--- src/rtl/fetch_unit_pkg.sv ---
// Shared definitions for the instruction fetch unit: state encoding,
// reset/ROM defaults and the opcode length decode.
// Optional bounds checking is selected by the FETCH_BOUNDS_CHECK_EN macro.
package fetch_unit_pkg;

  localparam logic [7:0] DEF_RESET_VEC = 8'h00;
  localparam logic [7:0] DEF_ROM_TOP   = 8'h7F;

  typedef enum logic [2:0] {
    ST_ADDR  = 3'd0,
    ST_OPC   = 3'd1,
    ST_OPRA  = 3'd2,
    ST_OPR   = 3'd3,
`ifdef FETCH_BOUNDS_CHECK_EN
    ST_VALID = 3'd4,
    ST_ERR   = 3'd5
`else
    ST_VALID = 3'd4
`endif
  } fetch_state_t;

  // An opcode carries an operand byte when bit 7 is set or its upper nibble is 2.
  function automatic logic is_two_byte(input logic [7:0] opcode);
    return opcode[7] || (opcode[7:4] == 4'h2);
  endfunction

endpackage

--- src/rtl/fetch_unit_pc_reg.sv ---
// 8-bit program counter with load, increment and asynchronous active-low reset.
// Load wins over increment; increment wraps modulo 256.
module pc_reg #(
  parameter logic [7:0] RESET_VEC = 8'h00
) (
  input  logic       clk,
  input  logic       reset,
  input  logic       load,
  input  logic [7:0] target,
  input  logic       inc,
  output logic [7:0] pc
);

  // PC update: reset vector, redirect target, or next sequential byte.
  always_ff @(posedge clk or negedge reset) begin
    if (!reset) begin
      pc <= RESET_VEC;
    end else if (load) begin
      pc <= target;
    end else if (inc) begin
      pc <= pc + 8'd1;
    end
  end

endmodule

--- src/rtl/fetch_unit.sv ---
// Instruction fetch unit: reads one- or two-byte instructions from a
// synchronous-read memory and hands them to the execute stage via valid/ready.
// Define FETCH_BOUNDS_CHECK_EN to trap fetches above ROM_TOP in an ERR state.
module fetch_unit
  import fetch_unit_pkg::*;
#(
  parameter logic [7:0] RESET_VEC = DEF_RESET_VEC,
  parameter logic [7:0] ROM_TOP   = DEF_ROM_TOP
) (
  input  logic       clk,
  input  logic       reset,
  output logic [7:0] mem_address,
  input  logic [7:0] mem_data,
  output logic       mem_write,
  output logic [7:0] instr_opcode,
  output logic [7:0] instr_operand,
  output logic [7:0] instr_pc,
  output logic       instr_valid,
  input  logic       instr_ready,
  input  logic       pc_load,
  input  logic [7:0] pc_target,
  output logic       fetch_err
);

  fetch_state_t state, state_next;
  logic [7:0]   pc;
  logic         pc_inc;
  logic         cap_pc;
  logic         cap_opc;
  logic         cap_opr;
  logic         clr_opr;
  logic         addr_oob;

  pc_reg #(
    .RESET_VEC(RESET_VEC)
  ) u_pc_reg (
    .clk   (clk),
    .reset (reset),
    .load  (pc_load),
    .target(pc_target),
    .inc   (pc_inc),
    .pc    (pc)
  );

  assign mem_address = pc;
  assign mem_write   = 1'b0;
  assign instr_valid = (state == ST_VALID);

`ifdef FETCH_BOUNDS_CHECK_EN
  assign addr_oob  = (pc > ROM_TOP);
  assign fetch_err = (state == ST_ERR);
`else
  logic unused_rom_top;
  assign unused_rom_top = ^ROM_TOP;
  assign addr_oob       = 1'b0;
  assign fetch_err      = 1'b0;
`endif

  // State register; reset abandons any fetch and restarts at ADDR.
  always_ff @(posedge clk or negedge reset) begin
    if (!reset) begin
      state <= ST_ADDR;
    end else begin
      state <= state_next;
    end
  end

  // Next-state and datapath strobes; a redirect overrides everything else.
  always_comb begin
    state_next = state;
    pc_inc     = 1'b0;
    cap_pc     = 1'b0;
    cap_opc    = 1'b0;
    cap_opr    = 1'b0;
    clr_opr    = 1'b0;
    case (state)
      ST_ADDR: begin
        if (addr_oob) begin
`ifdef FETCH_BOUNDS_CHECK_EN
          state_next = ST_ERR;
`endif
        end else begin
          cap_pc     = 1'b1;
          pc_inc     = 1'b1;
          state_next = ST_OPC;
        end
      end
      ST_OPC: begin
        cap_opc = 1'b1;
        if (is_two_byte(mem_data)) begin
          state_next = ST_OPRA;
        end else begin
          clr_opr    = 1'b1;
          state_next = ST_VALID;
        end
      end
      ST_OPRA: begin
        if (addr_oob) begin
`ifdef FETCH_BOUNDS_CHECK_EN
          state_next = ST_ERR;
`endif
        end else begin
          pc_inc     = 1'b1;
          state_next = ST_OPR;
        end
      end
      ST_OPR: begin
        cap_opr    = 1'b1;
        state_next = ST_VALID;
      end
      ST_VALID: begin
        if (instr_ready) begin
          state_next = ST_ADDR;
        end
      end
`ifdef FETCH_BOUNDS_CHECK_EN
      ST_ERR: begin
        state_next = ST_ERR;
      end
`endif
      default: begin
        state_next = ST_ADDR;
      end
    endcase
    if (pc_load) begin
      state_next = ST_ADDR;
      pc_inc     = 1'b0;
      cap_pc     = 1'b0;
      cap_opc    = 1'b0;
      cap_opr    = 1'b0;
      clr_opr    = 1'b0;
    end
  end

  // Instruction capture registers; they only change outside VALID, so the
  // presented instruction stays stable while the execute stage stalls.
  always_ff @(posedge clk or negedge reset) begin
    if (!reset) begin
      instr_pc      <= 8'h00;
      instr_opcode  <= 8'h00;
      instr_operand <= 8'h00;
    end else begin
      if (cap_pc) begin
        instr_pc <= pc;
      end
      if (cap_opc) begin
        instr_opcode <= mem_data;
      end
      if (cap_opr) begin
        instr_operand <= mem_data;
      end else if (clr_opr) begin
        instr_operand <= 8'h00;
      end
    end
  end

endmodule

--- config.mk ---
export PLATFORM = asap7
export DESIGN_NAME = fetch_unit
export DESIGN_NICKNAME = d
export VERILOG_FILES = /design/src/rtl/fetch_unit_pkg.sv /design/src/rtl/fetch_unit_pc_reg.sv /design/src/rtl/fetch_unit.sv
export SDC_FILE = /design/constraint.sdc
export NUM_CORES = 1
export LEC_CHECK = 0
export ABC_AREA = 0
export BUFFER_PORTS_ARGS = -buffer_cell BUFx2_ASAP7_75t_R
export CAP_MARGIN = 20
export CELL_PAD_IN_SITES_DETAIL_PLACEMENT = 2
export CELL_PAD_IN_SITES_GLOBAL_PLACEMENT = 2
export CORE_UTILIZATION = 31
export CORNER = BC
export CTS_BUF_LIST = BUFx8_ASAP7_75t_R
export DETAILED_ROUTE_END_ITERATION = 8
export PLACE_DENSITY_LB_ADDON = 0.25
export SYNTH_ARGS = -nofsm -noshare
export SYNTH_HDL_FRONTEND = slang
export SYNTH_SLANG_ARGS = --single-unit
export TNS_END_PERCENT = 50
--- constraint.sdc ---
# times in ps, capacitances in fF
create_clock -name clk -period 160 [get_ports clk]
set_clock_uncertainty 5 [all_clocks]
set_input_delay 48 -clock clk [delete_from_list [all_inputs] [get_ports clk]]
set_output_delay 48 -clock clk [all_outputs]
set_load 2 [all_outputs]
--- asap7_excerpts/config.mk ---
# Excerpt of asap7/config.mk
# A value set with ?= is a default, which the design's own settings replace.
export DONT_USE_CELLS          = *x1p*_ASAP7* *xp*_ASAP7*
export DONT_USE_CELLS          += SDF* ICG*
export PLACE_DENSITY ?= 0.60
export MIN_ROUTING_LAYER       ?= M2
export MIN_CLK_ROUTING_LAYER   ?= M4
export MAX_ROUTING_LAYER       ?= M7
--- asap7_excerpts/tech.lef ---
# Excerpt of asap7/lef/asap7_tech_1x_201209.lef
LAYER M2
  TYPE ROUTING ;
  DIRECTION HORIZONTAL ;
  WIDTH 0.018 ;
  PITCH 0.045 0.036 ;
END M2
LAYER M3
  TYPE ROUTING ;
  DIRECTION VERTICAL ;
  PITCH 0.036 ;
  WIDTH 0.018 ;
END M3
LAYER M4
  TYPE ROUTING ;
  DIRECTION HORIZONTAL ;
  PITCH 0.048 ;
  WIDTH 0.024 ;
END M4
LAYER M5
  TYPE ROUTING ;
  DIRECTION VERTICAL ;
  PITCH 0.048 ;
  WIDTH 0.024 ;
END M5
LAYER M6
  TYPE ROUTING ;
  DIRECTION HORIZONTAL ;
  PITCH 0.064 ;
  WIDTH 0.032 ;
END M6
LAYER M7
  TYPE ROUTING ;
  DIRECTION VERTICAL ;
  PITCH 0.064 ;
  WIDTH 0.032 ;
  TYPE ROUTING ;
  DIRECTION VERTICAL ;
END M7
# Excerpt of asap7/lef/asap7sc7p5t_28_R_1x_220121a.lef
SITE asap7sc7p5t
  CLASS CORE ;
  SIZE 0.054 BY 0.270 ;
END asap7sc7p5t
--- asap7_excerpts/setRC.tcl ---
# Excerpt of asap7/setRC.tcl
# Resistance in kohm and capacitance in fF, per um of wire. Final timing uses extracted values instead.
set_layer_rc -layer M2 -resistance 4.62311E-02 -capacitance 1.84542E-01
set_layer_rc -layer M3 -resistance 3.63251E-02 -capacitance 1.53955E-01
set_layer_rc -layer M4 -resistance 2.03083E-02 -capacitance 1.89434E-01
set_layer_rc -layer M5 -resistance 1.93005E-02 -capacitance 1.71593E-01
set_layer_rc -layer M6 -resistance 1.18619E-02 -capacitance 1.76146E-01
set_layer_rc -layer M7 -resistance 1.25311E-02 -capacitance 1.47030E-01
set_wire_rc -signal -resistance 3.23151E-02 -capacitance 1.73323E-01
set_wire_rc -clock -resistance 5.13971E-02 -capacitance 1.44549E-01
--- asap7_excerpts/cells.lib ---
/* Excerpt of the cell library that the flow read, with its values unchanged. Cells: for some kinds
   of gate, the type with the most instances after synthesis of the first run. Some cells of the
   worst setup path after layout of the first run are included. Delay tables are given for some arcs
   of that path. All files have the units and conditions of the first. Other cells, attributes and
   tables are omitted. */
/* asap7/lib/NLDM/asap7sc7p5t_AO_RVT_FF_nldm_211120.lib.gz */
library (asap7sc7p5t_AO_RVT_FF_nldm_211120) {
  delay_model : table_lookup;
  capacitive_load_unit (1,ff);
  leakage_power_unit : "1pW";
  time_unit : "1ps";
  voltage_unit : "1V";
  nom_temperature : 0;
  nom_voltage : 0.77;
  operating_conditions (PVT_0P77V_0C) {
    process : 1;
    temperature : 0;
    voltage : 0.77;
  }
  cell (AO21x1_ASAP7_75t_R) {
    area : 0.08748;
    leakage_power () {
      value : 82.0151;
    }
    pin (Y) {
      direction : output;
      function : "(A1 * A2) + (B)";
      max_capacitance : 46.08;
    }
    pin (A1) {
      direction : input;
      capacitance : 0.620008;
      rise_capacitance : 0.620008;
      fall_capacitance : 0.611597;
    }
    pin (A2) {
      direction : input;
      capacitance : 0.634173;
      rise_capacitance : 0.634173;
      fall_capacitance : 0.634001;
    }
    pin (B) {
      direction : input;
      capacitance : 0.634463;
      rise_capacitance : 0.626818;
      fall_capacitance : 0.634463;
    }
  }
}
/* asap7/lib/NLDM/asap7sc7p5t_INVBUF_RVT_FF_nldm_220122.lib.gz */
library (asap7sc7p5t_INVBUF_RVT_FF_nldm_211120) {
  lu_table_template (delay_template_7x7_x1) {
    variable_1 : input_net_transition;
    variable_2 : total_output_net_capacitance;
  }
  cell (BUFx3_ASAP7_75t_R) {
    area : 0.08748;
    pin (Y) {
      direction : output;
      function : "A";
      max_capacitance : 92.16;
      timing () {
        related_pin : "A";
        timing_sense : positive_unate;
        timing_type : combinational;
        cell_rise (delay_template_7x7_x1) {
          index_1 ("5, 10, 20, 40, 80, 160, 320");
          index_2 ("1.44, 2.88, 5.76, 11.52, 23.04, 46.08, 92.16");
          values ( \
            "11.5991, 13.2707, 16.1685, 21.4832, 31.7658, 52.1587, 92.8633", \
            "13.1278, 14.7776, 17.6644, 22.9715, 33.2555, 53.6453, 94.3518", \
            "15.8255, 17.495, 20.3944, 25.6585, 35.9459, 56.3511, 97.0527", \
            "19.397, 21.1285, 24.0605, 29.4169, 39.6587, 60.0748, 100.767", \
            "24.01, 25.8579, 28.8689, 34.2457, 44.549, 64.9698, 105.804", \
            "29.7434, 31.8028, 35.0564, 40.4207, 50.6544, 71.1613, 111.883", \
            "36.184, 38.5544, 42.1955, 48.0169, 58.3653, 78.6883, 119.356" \
          );
        }
      }
    }
    pin (A) {
      direction : input;
      capacitance : 0.693513;
      rise_capacitance : 0.693366;
      fall_capacitance : 0.693513;
    }
  }
  cell (INVx1_ASAP7_75t_R) {
    area : 0.04374;
    leakage_power () {
      value : 32.6162;
    }
    pin (Y) {
      direction : output;
      function : "!A";
      max_capacitance : 46.08;
    }
    pin (A) {
      direction : input;
      capacitance : 0.683716;
      rise_capacitance : 0.683678;
      fall_capacitance : 0.683716;
    }
  }
}
/* asap7/lib/NLDM/asap7sc7p5t_SIMPLE_RVT_FF_nldm_211120.lib.gz */
library (asap7sc7p5t_SIMPLE_RVT_FF_nldm_250407) {
  lu_table_template (delay_template_7x7) {
    variable_1 : input_net_transition;
    variable_2 : total_output_net_capacitance;
  }
  cell (AND3x1_ASAP7_75t_R) {
    area : 0.08748;
    pin (Y) {
      direction : output;
      function : "(A * B * C)";
      max_capacitance : 46.08;
      timing () {
        related_pin : "C";
        timing_sense : positive_unate;
        timing_type : combinational;
        cell_rise (delay_template_7x7) {
          index_1 ("5, 10, 20, 40, 80, 160, 320");
          index_2 ("0.72, 1.44, 2.88, 5.76, 11.52, 23.04, 46.08");
          values ( \
            "17.1344, 19.7394, 24.1915, 32.1907, 47.435, 77.6336, 137.918", \
            "17.804, 20.4043, 24.8589, 32.8505, 48.1122, 78.3154, 138.603", \
            "19.0026, 21.6116, 26.0782, 34.0846, 49.3432, 79.5548, 139.834", \
            "20.7297, 23.4116, 27.9541, 36.0842, 51.4143, 81.6178, 141.896", \
            "23.4045, 26.1564, 30.7353, 38.9204, 54.353, 84.6764, 144.965", \
            "27.0181, 29.9648, 34.7576, 43.1155, 58.604, 88.9535, 149.403", \
            "31.4445, 34.7351, 39.9432, 48.6956, 64.5387, 95.1238, 155.654" \
          );
        }
      }
    }
    pin (A) {
      direction : input;
      capacitance : 0.653322;
      rise_capacitance : 0.652422;
      fall_capacitance : 0.653322;
    }
    pin (B) {
      direction : input;
      capacitance : 0.612447;
      rise_capacitance : 0.612447;
      fall_capacitance : 0.601276;
    }
    pin (C) {
      direction : input;
      capacitance : 0.645417;
      rise_capacitance : 0.645417;
      fall_capacitance : 0.633478;
    }
  }
}
/* asap7/lib/NLDM/asap7sc7p5t_SEQ_RVT_FF_nldm_220123.lib */
library (asap7sc7p5t_SEQ_RVT_FF_nldm_220123) {
  cell (DFFASRHQNx1_ASAP7_75t_R) {
    area : 0.37908;
    leakage_power () {
      value : 190.671;
    }
    pin (QN) {
      direction : output;
      function : "IQN";
      max_capacitance : 46.08;
    }
    pin (CLK) {
      direction : input;
      capacitance : 0.503152;
      rise_capacitance : 0.503152;
      fall_capacitance : 0.502958;
    }
    pin (D) {
      direction : input;
      capacitance : 0.623429;
      rise_capacitance : 0.623429;
      fall_capacitance : 0.620511;
    }
    pin (RESETN) {
      direction : input;
      capacitance : 0.802909;
      rise_capacitance : 0.802909;
      fall_capacitance : 0.800303;
    }
    pin (SETN) {
      direction : input;
      capacitance : 1.16446;
      rise_capacitance : 1.16211;
      fall_capacitance : 1.16446;
    }
    ff (IQN,IQNN) {
      clear : "!SETN";
      clocked_on : "CLK";
      next_state : "!D";
      preset : "!RESETN";
    }
  }
}
=== Word level (Yosys, flattened, before mapping) ===
Index checks and enable logic that the tools add are counted.

* Register bits: 35
* Bits in latches: 0
* Memory bits (writable): 0
* ROM bits: 0
* Input bits: 20
* Output and inout bits: 35
* Memories: 0

* Add/subtract/negate cells: 1
* $mul: 0
* Divide/modulo/power cells: 0
* $lt $le $gt $ge: 0
* Equality and inequality tests: 6
* Shift operators: 0
* Multiplexer cells: 19
* Bitwise gates (word level): 0
* Reduce and logical (&&, ||, !) cells: 5

{| class="wikitable"
|+ Operators by type and width
! cell !! count
|-
| 2-to-1 mux 8 bit || 4
|-
| case mux 3 bit (5 select lines) || 1
|-
| 2-to-1 mux 1 bit || 11
|-
| 2-to-1 mux 3 bit || 3
|-
| adder 8 x 1 -> 8 bit (second input constant) || 1
|-
| equality test 3 x 2 -> 1 bit (second input constant) || 2
|-
| equality test 4 x 2 -> 1 bit (second input constant) || 1
|-
| nonzero test 2 bit || 2
|-
| equality test 3 x 1 -> 1 bit (second input constant) || 1
|-
| equality test 3 bit (second input constant) || 1
|-
| zero test 3 bit || 1
|-
| inequality test 3 x 1 -> 1 bit (second input constant) || 1
|-
| OR reduction 2 bit || 1
|-
| logical OR 1 bit || 1
|}

=== Logic depth before layout (Yosys ltp) ===
Gate-level depths: netlist of the first run.

* Word-level depth: 7
* Gate-level depth with buffers: 6
* Depth with buffers taken out: 4

=== By module ===
From an unflattened synthesis of the first run, not the netlist that was laid out.

* Cells, all modules: 193
* Area total of the unflattened synthesis: 28.796 um2

{| class="wikitable"
|+ Modules (own cells, without submodules)
! module !! times used !! cells each !! area an instance (um2) !! sequential area each (um2)
|-
| fetch_unit || 1 || 143 || 21.987 || 10.235
|-
| pc_reg || 1 || 50 || 6.809 || 3.033
|}

=== Worst setup path after synthesis of the first run ===
OpenSTA, ideal clock, no wires.

* Path type: flip-flop to flip-flop
* Start: register state[0]
* End: register instr_pc[6]
* Arrival time: 157.3 ps
* Slack: -16.9 ps
* Cell stages (with the launch flop): 7
* Period minus slack after synthesis: 176.9 ps
* Cell sequence: DFFASRHQNx1 > NAND2x2 > OR3x1 > BUFx3 > BUFx4f > NAND2x1 > OA21x2

* Cells in the longest elaborated chain, start to end: 3

{| class="wikitable"
|+ Ends and longest elaborated chain
! element !! RTL line !! source
|-
| start: declaration || fetch_unit.sv:25 || <nowiki>fetch_state_t state, state_next;</nowiki>
|-
| start signal: assignment || fetch_unit.sv:64 || <nowiki>state <= state_next;</nowiki>
|-
| zero test 3 bit || fetch_unit.sv:76 || <nowiki>case (state)</nowiki>
|-
| 2-to-1 mux 1 bit || fetch_unit.sv:76 ||
|-
| 2-to-1 mux 1 bit || fetch_unit.sv:125 || <nowiki>if (pc_load) begin</nowiki>
|-
| end signal: assignment || fetch_unit.sv:144 || <nowiki>instr_pc <= pc;</nowiki>
|-
| end: declaration || fetch_unit.sv:17 || <nowiki>output logic [7:0] instr_pc,</nowiki>
|}

No other way between the ends.
A chain may end at the register's enable or synchronous reset.

=== Worst setup path after layout of the first run ===
* Start: register state[0]
* End: output instr_valid

* Cells in the longest elaborated chain, start to end: 1

{| class="wikitable"
|+ Ends and longest elaborated chain
! element !! RTL line !! source
|-
| equality test 3 bit || fetch_unit.sv:47 || <nowiki>assign instr_valid = (state == ST_VALID);</nowiki>
|-
| end: declaration || fetch_unit.sv:18 || <nowiki>output logic instr_valid,</nowiki>
|}

No other way between the ends.

=== The excerpt's cells in the synthesized netlist of the first run ===
{| class="wikitable"
|+ Instances and area
! library cell !! count !! total area (um2)
|-
| DFFASRHQNx1 || 35 || 13.268
|-
| INVx1 || 35 || 1.531
|-
| AO21x1 || 17 || 1.487
|-
| AND3x1 || 3 || 0.262
|-
| BUFx3 || 1 || 0.087
|-
| other types (19) || 71 || 7.334
|-
| total || 162 || 23.970
|}

=== Worst setup path after layout of the first run, arc by arc ===
Extracted parasitics: loads include the wires, and delays are computed at the effective capacitance, not at the whole load.

* Path type: flip-flop to output port
* Launch clock arrival: 35.5 ps

{| class="wikitable"
|+ Arc by arc
! library cell !! pins !! edge in and out !! wire delay to the input (ps) !! input slew (ps) !! output load (fF) !! cell delay (ps)
|-
| DFFASRHQNx1 || CLK to QN || rise to rise || 0.0 || 11.1 || 1.47 || 42.4
|-
| BUFx3 || A to Y || rise to rise || 0.1 || 18.5 || 1.79 || 15.8
|-
| AND3x1 || C to Y || rise to rise || 0.1 || 7.3 || 0.78 || 17.6
|-
| BUFx3 || A to Y || rise to rise || 0.1 || 9.4 || 2.23 || 13.7
|}

* Arrival time: 125.5 ps
* Data required time: 107.0 ps
* Slack: -18.5 ps

==> results of run 1 <==
stage by stage:
step           setup slack, ps  setup TNS, ps  utilization [%]  std cells   power, W
6_report                -18.47         -174.5            47.26        347   0.001136
5_1_grt                 -20.96         -314.9            47.26        347   0.001172
4_1_cts                 -18.44         -187.1            46.32        344   0.001114
3_5_place_dp            -3.798         -30.86            42.36        320  0.0007659
3_3_place_gp            -3.705         -32.85            42.36        320  0.0007614
2_1_floorplan           -8.284         -24.89                -        197  0.0006393
final timing paths:
path                                         startpoint                      endpoint  slack, ps  cells after the start
min in group clk                            mem_data[2]   instr_opcode[2]$_DFFE_PN0P_         19                      2
hold reg to reg            instr_operand[2]$_DFFE_PN0P_  instr_operand[2]$_DFFE_PN0P_         42                      2
max in group asynchronous                         reset  instr_operand[7]$_DFFE_PN0P_         95                      2
setup reg to reg             u_pc_reg.pc[0]$_DFFE_PN0P_    u_pc_reg.pc[7]$_DFFE_PN0P_        -11                      5
setup / recovery                   state[0]$_DFFE_PN0P_                   instr_valid        -18                      3
hold / removal                                    reset       instr_pc[0]$_DFFE_PN0P_         12                      1
critical path: stages, from the launching register on:
cell and delay, ps:
DFFASRHQNx1 42, BUFx3 16, AND3x1 18, BUFx3 14
logic make-up (layout without fill, tap and decap cells):
logic type	Yosys count	count (layout)	share of synthesized area [%]
simple gates	41	41	15.75
other cells	2	37	0.3650
flops	35	35	55.35
compound gates	37	38	15.94
xor+xnor	6	6	4.197
buf+inv	41	126	8.394
per-layer routing:
layer	wire, um	up-vias
M1	-	712
M3	298	78
M2	221	1017
M5	23	0
M4	47	29
M6	0	0
M7	0	-
area by class of cell:
class	instances	share of cell area, %
clock buffer	7	3.429
clock inverter	1	0.1224
inverter	36	4.776
multi-input combinational	85	25.39
sequential	35	37.14
tap	64	5.224
tie	37	4.531
timing repair buffer	82	19.39
power groups by stage:
stage	clock network, W	registers (W)	logic, W
after detailed placement	0	0.000403	0.000363
after global placement	0	0.000401	0.000360
after CTS	0.000317	0.000396	0.000401
after global routing	0.000326	0.000402	0.000444
after floorplan	0	0.000402	0.000237
final	0.000316	0.000399	0.000421
repair_timing:
item / CTS / global route
pin swaps: 10 / 23
setup buffers: 15 / 2
endpoints found under the setup margin: 27 / 48
resized for setup: 16 / 20
gates cloned: 1 / 1
hold endpoints to repair: 0 / 0
synth_stat cells, types with 3 or more instances:
library cell / instances / area share, %
INVx1: 35 / 6.4
OR4x1: 4 / 1.7
DFFASRHQNx1: 35 / 55
NAND2x1: 9 / 3.3
AND2x2: 14 / 5.1
OA21x2: 8 / 3.4
BUFx2: 3 / 0.91
AO21x1: 17 / 6.2
XNOR2x1: 3 / 2.2
AO22x1: 9 / 4.9
NOR2x1: 4 / 1.5
AND3x1: 3 / 1.1
OR3x1: 3 / 1.1
XNOR2x2: 3 / 2.0
==> impl_summary.md, run 1 <==
Run status
The run finished, with violations left. The checks that failed: negative setup slack.

Power
Per report_power, the combinational group accounts for 37.0% of the total. The net switching power is 0.0003471 W. The proportion of total power due to net switching is 30.55%.

The relative contribution of sequential cells to total power is 35.1%. In this run the static leakage power is 17.86 nW. Per report_power, the clock group accounts for 27.8% of the total. In this run the power density over the cells is 31800 nW/um^2. IR analysis of the VDD net gives a maximum drop of 5.502 mV. Cell internal power was estimated by the tool at 0.0007890 W.

Drt
The first TritonRoute pass finished after 3 iterations. The number of vias per cell is 5.291. Summing over every cut layer, the via total after detailed routing is 1836. The count of routing violations after the opening detailed-route iteration is 20. Once detail routing completed, the nets flagged for antenna violations numbered 0.

The detailed-route DRC error count is 0. The routed design has 591 um of wire. The routed wire length per instance is 1.703 um.

Timing
For this run, the top clock speed supported by timing is 5.603 GHz. The slew at the pin closest to its max-slew limit is 50.35 ps. Setup violations remaining at the end of the flow were counted as 31. The worst-case headroom to the max-slew limit is 84.27%.

The final period demand of the worst path is 178.5 ps. Of the available clock period, the critical path in the final layout requires 111.5%. Setup repair after global routing could not meet its margin everywhere. Once routing completed, OpenROAD measured the worst setup slack at -18.47 ps. The number of slew-limit violations in the final report was 0.

The number of hold violations in the final report was 0. Final hold analysis gives a worst-case slack of 12.02 ps.

Finish
Once layout is done, the placed cells without fillers occupy 35.72 um^2. The most common library cell in the layout ignoring fill and taps is BUFx3. The number of fill cells is 521. The top cell types in the final layout, fill and taps aside, are BUFx3, BUFx2, DFFASRHQNx1, TIEHIx1, INVx1. The net count of the finished layout is 302. The share of cells above drive strength 1 is 48.06%.

Relative to the synthesized area, the layout overhead comes to 49.02%. The number of antenna repair diodes is 0. The area of all sequential standard cells is 13.27 um^2. In the final layout, the multi-input gates occupy 9.069 um^2.

Synth
The number of different library cells in the post-synthesis netlist is 24. The most used flip-flop cell after synthesis is DFFASRHQNx1. The synthesized netlist occupies a cell area of 23.97 um^2. For this run, the number of Yosys warnings is 1. The share of synthesized area occupied by flip-flops and latches is 55.35%. In this run, synthesis produced a sequential element count of 35.

The average footprint of a synthesized cell is 0.1480 um^2. The cell count after synthesis came out at 162. Counting flops with an async set or reset pin after synthesis yields a share of 100.0%.

GRT
The most heavily used metal layer in global routing is M3. The aggregate global-route resource usage is 6.555%. Global routing used 13.99% of the available M3 tracks. For this run the aggregate overflow at the end of global routing stands at 0. The via count of the first global-routing pass was 1988.

In the global route stage, M2 resource usage came out at 12.73%. The fraction of M4 tracks used by global routing is 3.173%. The first global-routing pass estimated 931 um of wire. Entering global routing, the biggest net connects 23 pins.

Floorplan
Row generation in the floorplan step produced 32 rows. In this run the count of I/O pins placed on the die edge is 55. The die height is 10.79 um. The die width is 10.79 um.

After floorplanning, the core was sized to cover 75.58 um^2. The starting utilization of the core area is 31.71%. The die covers 116.5 um^2.

Clock tree
The longest clock path from root to sink contains 2 buffers. For this design, the CTS-stage hold fixing added 0 buffers. The clock buffer count from CTS is 5. The total clock sinks is 35. The insertion delay to the later sink of the worst-skew pair is 35 ps. Clock-pin slew was measured on the worst setup and hold paths at 11 ps.

In this run the number of H-tree levels came out at 2. The CTS tree is done. The root buffer cell chosen for the clock tree is BUFx8.

Setup path
The data required time of the critical path is 107 ps. The maximum fanout along the worst path is 2. The startpoint class of the critical path is a register. The critical path in this run is classified as register to primary output.

The arrival time reported for the critical path endpoint is 125 ps. The kind of capture point of the worst setup path is a primary output.

Placed design
The final estimated routing congestion in global placement is 0.5379. The half-perimeter wire length after detailed placement is 425.1 um. The number of buffer cells added on primary ports is 52. The post-detailed-placement cell area is 32.02 um^2.

Run
The count of max-cap constraint violations is 0.

Min path
The type of the most critical hold path is input port to async pin.
Power figures use the tool's default switching activity.
==> inputs of run 2 (changes only) <==
--- a/config.mk
+++ b/config.mk
@@ -5,12 +5,12 @@
 export SDC_FILE = /design/constraint.sdc
 export NUM_CORES = 1
 export LEC_CHECK = 0
-export ABC_AREA = 0
-export BUFFER_PORTS_ARGS = -buffer_cell BUFx2_ASAP7_75t_R
+export ABC_AREA = 1
+export BUFFER_PORTS_ARGS = -buffer_cell BUFx4_ASAP7_75t_R
 export CAP_MARGIN = 20
 export CELL_PAD_IN_SITES_DETAIL_PLACEMENT = 2
 export CELL_PAD_IN_SITES_GLOBAL_PLACEMENT = 2
-export CORE_UTILIZATION = 31
+export CORE_UTILIZATION = 32
 export CORNER = BC
 export CTS_BUF_LIST = BUFx8_ASAP7_75t_R
 export DETAILED_ROUTE_END_ITERATION = 8
==> impl_summary.md, run 2 <==
Finish
Cells fill 51.64% of the core in the end. The share of cells above drive strength 1 is 41.44%. The number of antenna repair diodes is 0. The cell area after layout is 42.24 um^2. Leaving out fill and tap cells, the most frequent cells in the layout are BUFx3, DFFASRHQNx1, TIEHIx1. The area of all sequential standard cells is 13.27 um^2. The library cell used most frequently in the layout, excluding fill and tap cells, is BUFx3. Relative to the synthesized area, the layout overhead comes to 54.10%. The final net count is 353. The area used by multi-input combinational logic is 11.28 um^2. The number of fill cells is 566.

Synth
Ranked by total cell area, the synthesized netlist is headed by DFFASRHQNx1, OAI21x1, INVx1. For this run, the number of Yosys warnings is 1. The primary flip-flop cell chosen by synthesis mapping is DFFASRHQNx1. The post-synthesis instance total is 195. A synthesized cell averages 0.1406 um^2. The most instantiated library cell after synthesis is INVx1. The commonest cells after synthesis are INVx1, DFFASRHQNx1, OAI21x1, NAND2x1, NOR2x1. The flop and latch count out of synthesis is 35. Of the post-synthesis cell area, the dominant cell type holds 48.40%.

The number of different library cells in the post-synthesis netlist is 25. The synthesized netlist occupies a cell area of 27.41 um^2. Of all flip-flops after synthesis, the portion carrying an async set or reset was 100.0%. The share of synthesized area occupied by flip-flops and latches is 48.40%. The largest total area in the synthesized netlist belongs to DFFASRHQNx1.

Timing
The number of hold violations in the final report is 0. The minimum setup slack in the final design is -19.56 ps. The slew at the pin closest to its max-slew limit is 72.16 ps. For this run, the top clock speed supported by timing is 5.569 GHz. Headroom to the max-slew limit came out at 77.45%.

Setup repair after global routing could not meet its margin everywhere. The number of slew-limit violations in the final report was 0. Setup violations remaining at the end of the flow were counted as 7. The worst path uses 112.2% of the clock period. The smallest clock period supported by the final layout is computed as 179.6 ps.

Power
The static power due to leakage is 21.98 nW. Dividing total power by cell area gives a power density of 29530 nW/um^2. IR analysis of the VDD net gives a maximum drop of 5.815 mV. Overall power consumption after layout is estimated at 0.001247 W.

Setup path
For the worst setup path, the data required time is 107 ps. Of all nets on the critical path, the largest fanout is 2. STA classifies the critical path startpoint as a register. The arrival time reported for the critical path endpoint is 127 ps.

The setup path with the least slack is of type register to primary output. Tracing the worst setup path back leads to its startpoint at state[0]$_DFFE_PN0P_. The worst setup path is captured at a primary output. The worst register-to-register path begins at state[0]$_DFFE_PN0P_.

Floorplan
The standard-cell row count is 33. The number of top-level pins is 55. The core region is 81.79 um^2. For this configuration, the core starts out at a cell density of 33.51%. The die width is 11.26 um. The die area is 126.7 um^2. From bottom edge to top edge, the die measures 11.26 um.

Drt
In the final routing, the length of wire on M2 measures 277 um. For this block, the initial DRC count from the detailed router was 46. The total number of vias is 2155.

The M4 wirelength from detailed routing is 35 um. The routed wire length per instance is 1.694 um. The number of detailed-route iterations in the first pass is 2. In this run the remaining antenna-violating nets after routing total 0. The detailed-route DRC error count is 0.

Summed over all nets, wire length on M3 after detailed routing comes to 329 um. The total routed wirelength is 676 um. The number of vias per cell is 5.401.

Placed design
The number of buffer cells added on primary ports is 52. The HPWL after detailed placement is 489.6 um. The post-detailed-placement cell area is 37.70 um^2. The final estimated routing congestion in global placement is 0.5093. Before CTS, the worst setup slack after placement is -10.93 ps.

Clock tree
The number of hold buffers added after CTS is 0. The tree is rooted in a BUFx8. The clock-pin slew reported for the worst setup and hold paths after clock tree synthesis is 12 ps. The clock tree buffer depth is 2. TritonCTS built the clock tree. The clock buffer count from CTS is 5. The clock net in this run drives a total of 35 sinks. CTS built an H-tree with a depth of 2.

The insertion delay to the later sink of the worst-skew pair is 36 ps.

Run status
The flow ran to the end, but the final reports show violations. The checks that failed: negative setup slack.

GRT
The via count of the first global-routing pass is 2160. The pin count of the biggest net entering global routing is 36. The wire length of the first global-routing pass is 1055 um. Global routing finished with a remaining overflow of 0. The aggregate global-route resource usage is 6.755%.

Run
The count of max-cap constraint violations is 0.

Min path
The path class of the tightest hold or removal check is input port to async pin.
[run 2: cell types whose count changed after synthesis, sizes merged, moves of 7 or more]
cell   before  now
AND2       14    2
AO21       18   11
AO22        9    0
AOI22       0    7
INV        36   46
NAND2      10   25
NOR2        4   16
OA21        8    1
OAI21       2   26
[run 2: power by group]
part           switching, W  internal (W)  leakage, nW
clock              0.000116      0.000171        0.946
sequential        0.0000367      0.000363         3.91
combinational      0.000273      0.000287         17.1
[run 2: metrics by stage]
step	hold slack, ps	cells	TNS, ps
3_5_place_dp	33.20	364	-186.0
3_3_place_gp	32.88	364	-142.0
4_1_cts	18.75	387	-43.46
6_report	15.07	399	-31.68
2_1_floorplan	26.10	230	-135.0
5_1_grt	15.44	399	-121.9
[run 2: critical path: stages, from the launching register on]
cell and delay [ps]:
DFFASRHQNx1 45, NAND2x1 15, NOR2x1 12, BUFx4f 16
[run 2: area by class of cell]
type / count / area share, %
multi-input cells: 105 / 26.72
well taps: 66 / 4.556
repair buffers: 103 / 25.47
flip-flops and latches: 35 / 31.41
inverters: 46 / 5.385
clock inverters: 1 / 0.1381
clock buffers: 6 / 2.485
tie cells: 37 / 3.832
[run 2: logic make-up after synthesis]
logic type | Yosys count | synth area share, %
simple gates | 55 | 19.52
buf+inv | 54 | 11.06
other cells | 2 | 0.3191
compound gates | 49 | 20.69
flops | 35 | 48.40
[run 2: repair_timing]
item | CTS | global route
gates cloned | 1 | 0
pin swaps | 2 | 8
setup endpoints to repair | 31 | 51
resized for setup | 32 | 20
setup buffers | 15 | 12
[run 2: per-layer routing]
layer | track usage [%] | part of all wire [%] | vias to the layer above
M1 | - | - | 844
M2 | 15.11 | 41 | 1170
M3 | 13.12 | 49 | 100
M4 | 1.872 | 5.2 | 41
M5 | 3.016 | 4.7 | 0
M6 | 0 | 0 | 0
M7 | 0 | 0 | -
[run 2: worst paths after layout]
kind	endpoint	slack [ps]	cells after the start
worst min-delay path	instr_operand[0]$_DFFE_PN0P_	15	1
min in group clk	u_pc_reg.pc[2]$_DFFE_PN0P_	24	3
max in group asynchronous	instr_opcode[0]$_DFFE_PN0P_	113	1
worst min register to register	instr_operand[3]$_DFFE_PN0P_	33	1
worst max register to register	instr_pc[7]$_DFFE_PN0P_	0.3	5
worst max-delay path	instr_valid	-20	3
==> inputs of run 3 (changes only) <==
--- a/config.mk
+++ b/config.mk
@@ -15,6 +15,7 @@
 export CTS_BUF_LIST = BUFx8_ASAP7_75t_R
 export DETAILED_ROUTE_END_ITERATION = 8
 export PLACE_DENSITY_LB_ADDON = 0.25
+export RECOVER_POWER = 100
 export SYNTH_ARGS = -nofsm -noshare
 export SYNTH_HDL_FRONTEND = slang
 export SYNTH_SLANG_ARGS = --single-unit
==> impl_summary.md, run 3 (same netlist as run 2, synthesis figures left out) <==
Drt
After detailed routing, the number of vias per cell comes to 5.411. The detailed-route DRC error count is 0. The residual antenna-violating net count after detailed routing is 0. The routed wire length per instance is 1.692 um. The total number of vias is 2159. The first detailed-routing pass took 2 iterations. The total routed wirelength is 675 um.

The count of routing violations after the opening detailed-route iteration is 46.

Setup path
The startpoint class of the critical path is a register. STA classifies the critical path endpoint as a primary output. The arrival time reported for the critical path endpoint is 127 ps. The type of the setup path with the least slack is register to primary output.

In this run the worst path has a maximum fanout of 2. The data required time of the critical path is 107 ps.

Placed design
The half-perimeter wire length after detailed placement is 489.6 um. The number of buffer cells added on primary ports is 52. Routability-driven placement finished with a final weighted congestion of 0.5093. The number of placed instances, taps included, is 364.

Floorplan
The number of top-level pins is 55. From left edge to right edge, the die measures 11.26 um. Once the floorplan was initialized, standard cells occupied 33.51% of the core.

The area of the core is 81.79 um^2. The die covers 126.7 um^2. The standard-cell row count is 33. The die height is 11.26 um.

GRT
The most heavily used metal layer in global routing is M2. The leftover overflow at the end of global routing is 0. The via count of the first global-routing pass was 2160. The M2 track demand over resource is 15.11%. Entering global routing, the biggest net connects 36 pins. Global routing used 1.872% of the available M4 tracks. The first global-routing pass estimated 1055 um of wire.

The global routing M3 resource utilization is 13.12%. The aggregate global-route resource usage is 6.755%.

Timing
Setup repair after global routing could not meet its margin everywhere. The worst-case headroom to the max-slew limit is 62.31%. Static timing analysis puts the maximum clock frequency at 5.569 GHz. The worst path in the final design needs a cycle of 179.6 ps, including I/O delays and setup. For the pin with the worst max-slew slack, the measured transition is 120.6 ps. Setup slack on the critical path of the routed design comes to -19.55 ps.

The number of hold violations in the final report is 0. The portion of the clock cycle consumed by the worst path in the final layout is 112.2%. For the final routed database, the setup TNS stands at -155.7 ps. The total of endpoints with negative setup slack in the final report is 22.

The number of slew-limit violations in the final report is 0.

Clock tree
The number of hold buffers added after CTS is 0. The clock buffer count from CTS is 5. The clock passes through at most 2 buffers. The H-tree was split into 2 levels. The tree is rooted in a BUFx8.

TritonCTS built the clock tree. After clock tree synthesis, the clock-pin slew on the worst setup and hold paths is 12 ps. CTS saw 35 sinks. For the worst-skew pair, the clock arrives at the later sink with an insertion delay of 36 ps.

Finish
After filler insertion, the fill cell instance count of the layout stands at 566. The area used by multi-input combinational logic is 11.23 um^2. The number of standard cells in the layout, taps in and fillers out is 399. In the final design database the tool counted 353 nets. The area of all sequential standard cells is 13.27 um^2. Leaving out fill and tap cells, the most frequent cell in the layout is BUFx3. The area added between synthesis and finish is 53.78%. The number of antenna diodes in the final layout is 0. In the layout the commonest cells are BUFx3, DFFASRHQNx1, TIEHIx1. The share of cells above drive strength 1 is 41.14%.

Run status
The run finished, with violations left. The checks that failed: negative setup slack.

Power
For this design the ratio of total power to cell area is 29560 nW/um^2. The peak supply drop is 5.795 mV. For this design the static power due to leakage is 21.90 nW.

Min path
The type of the most critical hold path is input port to async pin.

Run
The count of max-cap constraint violations is 0.
-- run 3: cell types whose count changed in the layout (fill, tap and decap cells not counted) --
cell | previous run | this run
NOR2x1 | 14 | 15
BUFx2 | 0 | 1
NOR2x2 | 2 | 1
BUFx4 | 20 | 19
-- run 3: what timing repair did --
action                                 4_1_cts  5_1_grt
endpoints found under the hold margin        0        0
gates cloned                                 1        0
setup buffers                               15       12
setup endpoints to repair                   31       51
pin swaps                                    2        8
resized for setup                           32       20
-- run 3: area by class of cell --
| type | count | area share [%] |
|---|---|---|
| tie cells | 37 | 3.840 |
| flip-flops and latches | 35 | 31.48 |
| repair buffers | 103 | 25.46 |
| clock buffers | 6 | 2.490 |
| multi-input cells | 105 | 26.63 |
| well taps | 66 | 4.566 |
| clock inverters | 1 | 0.1384 |
| inverters | 46 | 5.396 |
-- run 3: where the power goes --
group	internal (W)	switching (W)
combinational	0.000286	0.000272
clock	0.000171	0.000116
sequential	0.000364	0.0000367
-- run 3: worst paths after layout --
kind | startpoint | to | slack, ps | depth (start not counted)
hold reg to reg | instr_operand[3]$_DFFE_PN0P_ | instr_operand[3]$_DFFE_PN0P_ | 33 | 1
hold / removal | reset | instr_operand[0]$_DFFE_PN0P_ | 24 | 1
max in group asynchronous | reset | instr_opcode[0]$_DFFE_PN0P_ | 98 | 1
setup / recovery | state[0]$_DFFE_PN0P_ | instr_valid | -20 | 3
min in group clk | pc_target[2] | u_pc_reg.pc[2]$_DFFE_PN0P_ | 24 | 3
setup reg to reg | state[0]$_DFFE_PN0P_ | instr_pc[7]$_DFFE_PN0P_ | -14 | 5
-- run 3: per-stage QoR --
stage                     cell area, um^2  total power, W  hold slack, ps  worst slack (ps)  util (%)
after floorplan                     28.94       0.0006740           26.10            -16.07         -
after global placement              37.70       0.0008722           32.88            -8.833     46.10
after detailed placement            37.70       0.0008780           33.20            -10.93     46.10
after CTS                           40.79        0.001215           18.75            -20.39     49.88
after global routing                42.15        0.001294           24.11            -23.45     51.53
final                               42.15        0.001246           23.98            -19.55     51.53
-- run 3: critical path: stages (launching register included) --
cell and delay, ps:
DFFASRHQNx1 45, NAND2x1 15, NOR2x1 12, BUFx4f 16
-- run 3: per-layer routing --
metal	routed length, um	vias up
M7	0	-
M5	32	0
M4	35	41
M1	-	844
M6	0	0
M3	328	98
M2	278	1176
